==> src/rtl/frame_streamer.sv <==
// Frame buffer plus transmitter: pulses sync_rst, then streams ROWS*COLS pixels row-major.
// Optional FRAME_CHECKSUM_EN adds a 16-bit running sum of the streamed pixels on csum.
module frame_streamer #(
    parameter int ROWS = 16,
    parameter int COLS = 8,
    parameter int DW   = 8,
    parameter int AW   = 7
) (
    input  logic          clk,
    input  logic          reset,
    input  logic          wr_en,
    input  logic [AW-1:0] wr_addr,
    input  logic [DW-1:0] wr_data,
    input  logic          start,
`ifdef FRAME_CHECKSUM_EN
    output logic [15:0]   csum,
`endif
    output logic          sync_rst,
    output logic [DW-1:0] data,
    output logic          dvalid,
    output logic          busy,
    output logic          done
);

    localparam int NPIX = ROWS * COLS;
    localparam logic [AW:0] LAST = (AW+1)'(NPIX);

    typedef enum logic [1:0] {IDLE, SYNC, STREAM, DONE} state_t;

    state_t state_reg, state_next;

    logic [DW-1:0] mem [NPIX];
    logic [AW:0]   idx_reg;
    logic          wr_ok;

    logic          sync_rst_reg;
    logic [DW-1:0] data_reg;
    logic          dvalid_reg;
    logic          busy_reg;
    logic          done_reg;

    always_ff @(posedge clk) begin
        if (reset) begin
            state_reg <= IDLE;
        end else begin
            state_reg <= state_next;
        end
    end

    // idx_reg counts pixels already fetched; reaching LAST means the final pixel is on the bus.
    always_comb begin
        state_next = state_reg;
        case (state_reg)
            IDLE:    if (start) state_next = SYNC;
            SYNC:    state_next = STREAM;
            STREAM:  if (idx_reg == LAST) state_next = DONE;
            DONE:    state_next = IDLE;
            default: state_next = IDLE;
        endcase
    end

    assign wr_ok = wr_en && (state_reg == IDLE) && ({1'b0, wr_addr} < LAST);

    // Buffer contents survive reset, so no reset branch here.
    always_ff @(posedge clk) begin
        if (wr_ok) begin
            mem[wr_addr] <= wr_data;
        end
    end

    // Outputs are registered from the upcoming state so each lines up with its state cycle.
    always_ff @(posedge clk) begin
        if (reset) begin
            idx_reg      <= '0;
            sync_rst_reg <= 1'b0;
            data_reg     <= '0;
            dvalid_reg   <= 1'b0;
            busy_reg     <= 1'b0;
            done_reg     <= 1'b0;
        end else begin
            sync_rst_reg <= (state_next == SYNC);
            dvalid_reg   <= (state_next == STREAM);
            busy_reg     <= (state_next != IDLE);
            done_reg     <= (state_next == DONE);
            if (state_next == STREAM) begin
                data_reg <= mem[idx_reg[AW-1:0]];
                idx_reg  <= idx_reg + 1'b1;
            end else begin
                data_reg <= '0;
                if (state_next == SYNC || state_next == IDLE) begin
                    idx_reg <= '0;
                end
            end
        end
    end

`ifdef FRAME_CHECKSUM_EN
    logic [15:0] csum_reg;

    always_ff @(posedge clk) begin
        if (reset) begin
            csum_reg <= '0;
        end else if (state_next == SYNC) begin
            csum_reg <= '0;
        end else if (dvalid_reg) begin
            csum_reg <= csum_reg + 16'(data_reg);
        end
    end

    assign csum = csum_reg;
`endif

    assign sync_rst = sync_rst_reg;
    assign data     = data_reg;
    assign dvalid   = dvalid_reg;
    assign busy     = busy_reg;
    assign done     = done_reg;

endmodule
==> config.mk <==
export PLATFORM = asap7
export DESIGN_NAME = frame_streamer
export DESIGN_NICKNAME = d
export VERILOG_FILES = /design/src/rtl/frame_streamer.sv
export SDC_FILE = /design/constraint.sdc
export NUM_CORES = 1
export LEC_CHECK = 0
export BUFFER_PORTS_ARGS = -buffer_cell BUFx2_ASAP7_75t_R
export CAP_MARGIN = 20
export CORE_AREA = 1 1 35.9 36.1
export CORNER = BC
export DETAILED_ROUTE_END_ITERATION = 8
export DIE_AREA = 0 0 36.9 37.1
export PLACE_DENSITY_LB_ADDON = 0.12
export SYNTH_ARGS = -nofsm -noshare
export SYNTH_HDL_FRONTEND = slang
export SYNTH_SLANG_ARGS = --single-unit
==> constraint.sdc <==
# times in ps, capacitances in fF
create_clock -name clk -period 246 [get_ports clk]
set_clock_uncertainty 15 [all_clocks]
set_input_delay 49.2 -clock clk [delete_from_list [all_inputs] [get_ports clk]]
set_output_delay 49.2 -clock clk [all_outputs]
set_load 0.5 [all_outputs]
# Word level (Yosys, flattened, before mapping)
# Memory sizes are Yosys's and may differ from the RTL's. A register that Yosys moved wholly into a read port is not among the register bits.
# Index checks and enable logic that the tools add are counted.
dict set report word_totals {
  regBits 14
  ramBits 1024
  inputBits 19
  out_inout_bits 12
  elab_cells 30
  memories 1
}
dict set report op_classes {
  add_sub_neg 1
  n_eq_ne 7
  muxes 7
  n_bitwise 1
  reduce_logical 7
}
# name depth width rd rd_ports_with_merged_regs wr line_no
set memory_table {}
lappend memory_table {mem 128 8 1 1 1 32} ;# logic [DW-1:0] mem [NPIX];
# op n
set op_table {}
lappend op_table {{8-bit two-way mux} 2}
lappend op_table {{8-bit by 1-bit adder with 8-bit output (second input constant)} 1}
lappend op_table {{2-bit == test (second input constant)} 4}
lappend op_table {{8-bit == test (second input constant)} 1}
lappend op_table {{2-bit case mux with 4 select lines} 1}
lappend op_table {{2-bit by 1-bit == test with 1-bit output (second input constant)} 2}
lappend op_table {{2-bit zero test} 2}
lappend op_table {{2-bit two-way mux} 2}
lappend op_table {{2-bit nonzero test} 2}
lappend op_table {{1-bit two-way mux} 2}
lappend op_table {{2-bit OR reduction} 1}
lappend op_table {{1-bit logical AND} 1}
lappend op_table {{1-bit logical OR} 1}
lappend op_table {{1-bit NOT} 1}

# Longest topological paths before layout
# Gate-level depths: netlist (run 1).
dict set report depth {
  ltp_word 7
  ltp_mapped 10
  ltp_nobuf 7
}

# Least setup slack after synthesis (run 1)
# No wires, ideal clock.
dict set report synth_timing {
  path_kind {flip-flop to flip-flop}
  start {register idx_reg[0]}
  end {register data_reg[7], in the netlist data[7] (read register of mem)}
  setup_ps 15.0
  t_arrival_ps 230.9
  required_time_ps 216.0
  slack_ps -14.9
  path_stages_with_launch 10
  n_path_buf 2
  period_less_slack_ps 260.9
  path_cell_list {DFFHQNx1 > BUFx12f > BUFx3 > AND2x2 > AO21x1 > AO222x2 > OR4x1 > OA211x2 > AOI21x1 > OA22x2}
}
dict set report synth_via {
  elab_chain_cells 6
}
# element line_no
set synth_rtl {}
lappend synth_rtl {{start: declaration} 33} ;# logic [AW:0] idx_reg;
lappend synth_rtl {{start signal: assignment} 87} ;# idx_reg <= idx_reg + 1'b1;
lappend synth_rtl {{8-bit == test} 56} ;# STREAM: if (idx_reg == LAST) state_next = DONE;
lappend synth_rtl {{2-bit two-way mux} 56}
lappend synth_rtl {{2-bit case mux with 4 select lines} 53} ;# case (state_reg)
lappend synth_rtl {{2-bit == test} 85} ;# if (state_next == STREAM) begin
lappend synth_rtl {{1-bit NOT (no source line)} --}
lappend synth_rtl {{2-bit OR reduction (no source line)} --}
lappend synth_rtl {{end: declaration} 37} ;# logic [DW-1:0] data_reg;
# Parallel ways exist; a longest one is shown, timed or not.
# A chain may end at the register's enable or synchronous reset.

# Worst setup path in the final report (run 1)
dict set report layout_timing {
  start {register idx_reg[0]}
  end {register data_reg[1], in the netlist data[1] (read register of mem)}
}
# Same word-level chain as after synthesis.

==> metrics.md, run 1 <==
| Metric | Value |
|---|---|
| Syn_nets | around 5300 |
| Site row count | between 100 and 150 |
| Diode count | 0 |
| Cell breakdown of the critical path | BUFx6f > BUFx12f > NOR2x2 > BUFx3 > AO21x1 > AO221x1 > OA21x2 > AOI221x1 > OR5x1 > OA211x2 |
| Synth area leaders | DFFHQNx1 (44%), AO21x1 (15%), NOR2x1 (11%), BUFx2 (4.4%), AND2x2 (4.1%) |
| Pre-CTS setup slack | -62.3 ps |
| Final min period | slightly above 300 ps |
| CP Class | reg2reg |
| Post-layout util | between 60% and 70% |
| Pleak | ~520 nW |
| I/O Pins | 31 |
| CTS tree | done |
| Library cells used by synthesis | 40 |
| Cells after synthesis | 5258 |
| RSZ-0062 raised after global routing | true |
| Die Y | around 37 µm |
| Placed insts | 5567 |
| Sequential-to-total area share from yosys stat | about 44% |
| Startpoint types | register |
| Chip width | approximately 37 µm |
| WL final | around 17000 µm |
| Slew Limit Fails | 0 |
| Final worst setup slack | -57.4 ps |
| # DRC | 0 |
| Pwr per Cell Area | 20800 nW/µm² |
| Area growth, synth to finish | 8.15% |
| Worst-Margin Slew | roughly 140 ps |
| Max IR drop VDD | approximately 8.9 mV |
| Failing checks | setup timing |
| Flip-flop count of the largest register after layout | 1024 |
| Total power | 15.5 mW |
| Post-Layout Cell Count | 5728 |
| Crit Path Max Fanout | 14 |
| Router iterations before antenna repair | 4 |
| Synth top area share | ~44% |
| Max Clk Rate | ~3.3 GHz |
| Vias post-DR | around 48000 |
| Outcome | complete, but fails checks |
| Post-synthesis area per instance | ~0.13 µm² |
| Net count, final | around 5400 |
| Hold_ws | about 8 ps |
| Vias per inst | roughly 8.3 |
| DRT antenna net count | 0 |
| Die area | 1370 µm² |
| Final-report hold violation count | 0 |
| Fillers | around 6200 |
| Clk slew on worst S/H paths | roughly 15 ps |
| CP max-delay cell | DFFHQNx3 |
| DR iter-0 viols | around 1300 |
| Largest net degree at the start of global routing | between 50 and 60 |
| First-pass GRT wire length | around 24000 µm |
| Initial Util | around 57% |
| Worst Path Required | ~320 ps |
| CTS buffer count | 53 |
| GRT Overall Usage | roughly 14% |
| Clock latency on the worst-skew pair | 85 ps |
| Max-slew headroom | 57.8% |
| Final setup viols | 11 |
| Final Cycle Share | 123% |
| I/O Buffers | 30 |
| Placer Congestion | approximately 0.60 |
| Clock Tree Root | BUFx8 |
| Hpwl dp | between 10000 and 15000 µm |
| Max stage delay on crit path | between 50 and 60 ps |
| CTS Sinks | 1046 |
| CTS H-tree depth | 2 |
| Number of global-route vias before repair | about 40000 |
| Max Cap Viol | 0 |
| Nature of the critical path endpoint | register |
| Synthesis-stage register bit count | 1046 |
| Arr. time, crit path | roughly 370 ps |
| Core Footprint | roughly 1200 µm² |
| Remaining Overflow, GRT | 0 |
| Synth warn | 1 |
| Wirelength per Cell | slightly below 3 µm |
| Mapped Area | 689 µm² |
| Share of cells above drive strength 1 | a little over a quarter |
| Post-synth top area cell | DFFHQNx1 |
| CTS max path bufs | 3 |
| Worst min path class | in2reg |
repair_timing:
action / 4_1_cts / 5_1_grt
setup endpoints to repair: 17 / 22
setup buffers: 19 / 9
hold endpoints to repair: 166 / 0
gates resized for setup: 37 / 27
hold buffers: 23 / 0
cloned: 8 / 10
pin swaps: 20 / 39
worst max-delay path, delay by kind of cell, from the launching register on:
kind | cells | cell delay [ps]
AND/OR/NAND/NOR | 2 | 64
buffers and inverters | 3 | 60
AO/OA/AOI/OAI | 5 | 101
flip-flops | 1 | 51
kinds of logic (layout without fill, tap and decap cells):
family	after synthesis	after routing	share of synthesized area (%)
compound gates	1824	1824	26.8
xor+xnor	3	3	0.0699
flops	1046	1046	44.3
simple gates	1749	1749	22.4
buf+inv	636	783	6.46
layer usage:
layer	track usage, %	routed length [µm]	vias up
M1	-	-	18078
M2	35.4	6530	26553
M3	28.7	8120	2918
M4	2.80	1900	182
M5	1.52	249	0
M6	0	0	0
M7	0	0	-
final cells by class:
cell class                 count  area [µm²]  area share [%]
multi-input combinational   3576         341            45.7
sequential                  1046         305            41.0
timing repair buffer         543        62.2            8.35
clock buffer                  84        20.3            2.72
tap                          323        9.42            1.26
inverter                     148        6.63           0.891
clock inverter                 8       0.714          0.0959
Yosys cell counts:
| cell type | n |
|---|---|
| BUFx12f | 4 |
| XNOR2x2 | 1 |
| BUFx4f | 4 |
| OA22x2 | 5 |
| AND2x4 | 3 |
| NOR2x2 | 1 |
| AO22x1 | 49 |
| AO221x1 | 111 |
| AO21x1 | 1219 |
| AND4x1 | 18 |
| XOR2x2 | 2 |
| NOR3x1 | 1 |
| BUFx2 | 413 |
| OA211x2 | 179 |
| DFFHQNx1 | 1046 |
| OR5x1 | 4 |
| OR3x1 | 52 |
| NOR2x1 | 893 |
| AND2x2 | 325 |
| AND5x1 | 3 |
| INVx2 | 2 |
| OAI21x1 | 31 |
| BUFx3 | 58 |
| BUFx6f | 9 |
| AO31x2 | 4 |
| AND3x1 | 116 |
| NAND2x1 | 266 |
| AO33x2 | 5 |
| OA221x2 | 20 |
| INVx1 | 146 |
| OR2x2 | 47 |
| AOI221x1 | 8 |
| OAI22x1 | 9 |
| AOI211x1 | 9 |
| AOI21x1 | 5 |
| AO222x2 | 13 |
| OA21x2 | 149 |
| OR4x1 | 20 |
| AO211x2 | 1 |
| AOI22x1 | 7 |
cell usage in the layout (no fill, tap or decap), types with 7 or more instances in the layout:
cell,count
AO22x1,47
AOI221x1,8
OA221x2,20
AOI22x1,7
BUFx12f,13
AOI211x1,9
NAND2x1,266
INVx1,145
AND4x1,16
BUFx3,272
AND3x1,115
BUFx4f,22
NOR2x1,893
OAI21x1,31
BUFx4,7
OA21x2,149
BUFx2,58
AO222x2,13
BUFx16f,54
BUFx8,8
AND2x2,310
AO221x1,110
AO21x1,1218
OR2x2,47
OAI22x1,9
AND2x4,18
DFFHQNx1,1043
BUFx6f,187
OR3x1,51
OA211x2,179
OR4x1,20
worst paths after layout:
kind	startpoint	end	slack, ps	cells after the start
setup / recovery	idx_reg[0]$_SDFFE_PP0P_	data[1]$_SDFF_PP0_	-57	10
hold reg to reg	mem[97][1]$_DFFE_PP_	mem[97][1]$_DFFE_PP_	29	2
setup reg to reg	idx_reg[0]$_SDFFE_PP0P_	data[1]$_SDFF_PP0_	-57	10
hold / removal	wr_data[6]	mem[54][6]$_DFFE_PP_	8	4
through the flow:
step | area, µm² | setup TNS, ps
final | 745 | -427
after global routing | 745 | -456
after CTS | 741 | -370
after detailed placement | 713 | -1361
after global placement | 713 | -1430
after floorplan | 690 | -31.7
power breakdown:
part / switching [mW] / internal (mW) / leakage (nW) / total (mW)
clock network: 2.26 / 2.29 / 20.2 / 4.55
logic: 1.13 / 1.62 / 364 / 2.75
registers: 0.549 / 7.65 / 139 / 8.20
total: 3.94 / 11.6 / 524 / 15.5
No activity file was read; power rests on OpenSTA's default activity.
==> inputs of run 2 (changes only) <==
--- a/config.mk
+++ b/config.mk
@@ -7,10 +7,11 @@
 export LEC_CHECK = 0
 export BUFFER_PORTS_ARGS = -buffer_cell BUFx2_ASAP7_75t_R
 export CAP_MARGIN = 20
-export CORE_AREA = 1 1 35.9 36.1
+export CORE_AREA = 1 1 35.3 35.5
 export CORNER = BC
+export CTS_BUF_LIST = BUFx8_ASAP7_75t_R
 export DETAILED_ROUTE_END_ITERATION = 8
-export DIE_AREA = 0 0 36.9 37.1
+export DIE_AREA = 0 0 36.3 36.5
 export PLACE_DENSITY_LB_ADDON = 0.12
 export SYNTH_ARGS = -nofsm -noshare
 export SYNTH_HDL_FRONTEND = slang
==> run 2 against run 1 <==
Effect of this change:
- the flow still finishes with violations (setup timing)
- final cell count increased by 1.6%
- design area increased by 1.1%
- core utilization increased by 2.8 points
- first-iteration DRC count decreased by 7.6%
- via count increased by 0.97%
- global-route usage increased by 0.73 points
- routed wire length increased by 0.51%
- combinational power about the same
- critical endpoint unchanged
==> metrics.md, run 2 (synthesis results as in run 1) <==
| Metric | Value |
|---|---|
| Total power | 16.4 mW (+5.8%) |
| GRT Overall Usage | 14.8% (+0.73 points) |
| Cell breakdown of the critical path | BUFx6f > INVx5 > BUFx12f > BUFx6f > OA211x2 > OR3x1 > OA211x2 > OA21x2 > OR4x1 > OA211x2 |
| Slew Limit Fails | 0 (unchanged) |
| Area growth, synth to finish | 9.35% |
| Arr. time, crit path | 353 ps (-21 ps) |
| Max-slew headroom | 60.6% (+2.8 points) |
| Crit Path Max Fanout | 9 (-5) |
| DR iter-0 viols | 1225 (-7.6%) |
| Clock latency on the worst-skew pair | 80 ps (-6 ps) |
| CP max-delay cell | DFFHQNx3 |
| Final-report hold violation count | 0 (unchanged) |
| Pwr per Cell Area | 21800 nW/µm² (+4.7%) |
| Placer Congestion | 0.596 (-0.48%) |
| Die area | 1320 µm² (-3.2%) |
| Fillers | 6051 (-3.1%) |
| Flip-flop count of the largest register after layout | 1024 (unchanged) |
| Clk slew on worst S/H paths | 12 ps (-3 ps) |
| Die Y | 36.5 µm (-1.6%) |
| RSZ-0062 raised after global routing | true |
| Max stage delay on crit path | 53 ps (+3 ps) |
| Final min period | 294 ps (-9.26 ps) |
| Nature of the critical path endpoint | register |
| Worst-Margin Slew | 126 ps (-9.02 ps) |
| I/O Pins | 31 (unchanged) |
| Router iterations before antenna repair | 4 (unchanged) |
| WL final | 16900 µm (+0.51%) |
| DRT antenna net count | 0 (unchanged) |
| Final setup viols | 9 (-2) |
| CTS max path bufs | 3 (unchanged) |
| Site row count | 127 (-1.6%) |
| # DRC | 0 (unchanged) |
| Commonest non-fill, non-tap cell in the layout | AO21x1 |
| Most common cell on crit path | OA211x2 |
| Number of global-route vias before repair | 41193 (+2.0%) |
| Pleak | 529 nW (+1.0%) |
| Clock Tree Root | BUFx8 |
| CTS buffer count | 117 (+120%) |
| Core Footprint | 1170 µm² (-3.2%) |
| Hpwl dp | 11500 µm (+2.0%) |
| Chip width | 36.3 µm (-1.6%) |
| Startpoint types | register |
| Share of cells above drive strength 1 | 26.7% (+0.72 points) |
| Outcome | complete, but fails checks |
| Final Cycle Share | 120% (-3.8 points) |
| CTS H-tree depth | 3 (+1) |
| Worst Path Required | 304 ps (-11 ps) |
| Initial Util | 58.7% (+1.9 points) |
| Max IR drop VDD | 6.45 mV (-27%) |
| Failing checks | setup timing |
| CTS tree | done |
| CP Class | reg2reg |
| Worst min path class | in2reg |
| Worst Path Buf+Inv | 4 (+1) |
| Commonest cells after routing, fill and taps aside | AO21x1 (1218), DFFHQNx1 (1043), NOR2x1 (893) |
| Remaining Overflow, GRT | 0 (unchanged) |
| Max Clk Rate | 3.40 GHz (+3.1%) |
| Vias per inst | 8.28 (-0.63%) |
| Post-route cell area | 753 µm² (+1.1%) |
| Wirelength per Cell | 2.90 µm (-1.1%) |
| Vias post-DR | 48192 (+0.97%) |
| First-pass GRT wire length | 24600 µm (+1.8%) |
| Placed cell area | 712 µm² (-0.13%) |
| Delay-heaviest family, CP | compound AO/OA/AOI/OAI gates |
| Net count, final | 5420 (+0.61%) |
| Final worst setup slack | -48.2 ps (+9.26 ps) |
| Largest net degree at the start of global routing | 54 (-8.5%) |
| Diode count | 0 (unchanged) |
| I/O Buffers | 30 (unchanged) |
| Max Cap Viol | 0 (unchanged) |
| CTS Sinks | 1046 (unchanged) |
-- run 2: changes by cell type in the layout (fill, tap and decap cells not counted), moves of 15 or more --
cell	previous run	this run
BUFx8	8	166
BUFx3	272	238
BUFx16f	54	0
INVx1	145	176
INVx2	1	18
BUFx2	58	43
-- run 2: final timing paths --
kind                                 from              endpoint  slack, ps  depth (start not counted)
setup / recovery  idx_reg[1]$_SDFFE_PP0P_    data[1]$_SDFF_PP0_        -48                         10
hold / removal                 wr_data[5]  mem[57][5]$_DFFE_PP_         12                          4
setup reg to reg  idx_reg[1]$_SDFFE_PP0P_    data[1]$_SDFF_PP0_        -48                         10
hold reg to reg      mem[97][4]$_DFFE_PP_  mem[97][4]$_DFFE_PP_         30                          2
-- run 2: cell type report --
type / count / area, µm² / share of cell area (%)
Tap cell: 318 / 9.27 / 1.23
Timing Repair Buffer: 511 / 60.1 / 7.98
Inverter: 148 / 6.62 / 0.879
Multi-Input combinational cell: 3577 / 340 / 45.2
Sequential cell: 1046 / 305 / 40.5
Clock buffer: 166 / 29.0 / 3.86
Clock inverter: 54 / 2.80 / 0.372
-- run 2: metal layers --
metal	up-vias	share of wire, %	routed length, µm	global-route usage [%]
M5	4	1.8	312	2.03
M3	3121	48	8080	29.7
M6	0	0.077	13	0
M2	26576	38	6380	36.9
M7	-	0	0	0
M1	18209	-	-	-
M4	282	12	2100	3.48
-- run 2: worst min-delay path, stage by stage --
cell    delay (ps)
BUFx2           11
BUFx3           17
BUFx6f          18
AO21x1          18
-- run 2: repair_timing --
item / CTS / global route
gates resized for setup: 40 / 39
pin swaps: 12 / 28
hold endpoints to repair: 67 / 0
cloned: 3 / 6
endpoints found under the setup margin: 8 / 9
setup buffers: 17 / 8
hold buffers: 21 / 0
-- run 2: where the power goes --
| group | internal, mW | total, mW | switching (mW) |
|---|---|---|---|
| Sequential | 7.67 | 8.23 | 0.561 |
| Combinational | 1.60 | 2.72 | 1.13 |
| Clock | 3.08 | 5.45 | 2.37 |
-- run 2: per-stage QoR --
step / std cells / TNS (ps) / setup WS, ps / hold WS [ps] / utilization [%]
after global routing: 5820 / -382 / -48.8 / 4.02 / 64.1
after floorplan: 5258 / -31.7 / -8.25 / 27.8 / -
final: 5820 / -364 / -48.2 / 11.6 / 64.1
after detailed placement: 5546 / -1275 / -53.0 / 28.8 / 60.7
after CTS: 5807 / -314 / -41.1 / 0.699 / 63.9
after global placement: 5546 / -1147 / -53.4 / 28.7 / 60.7
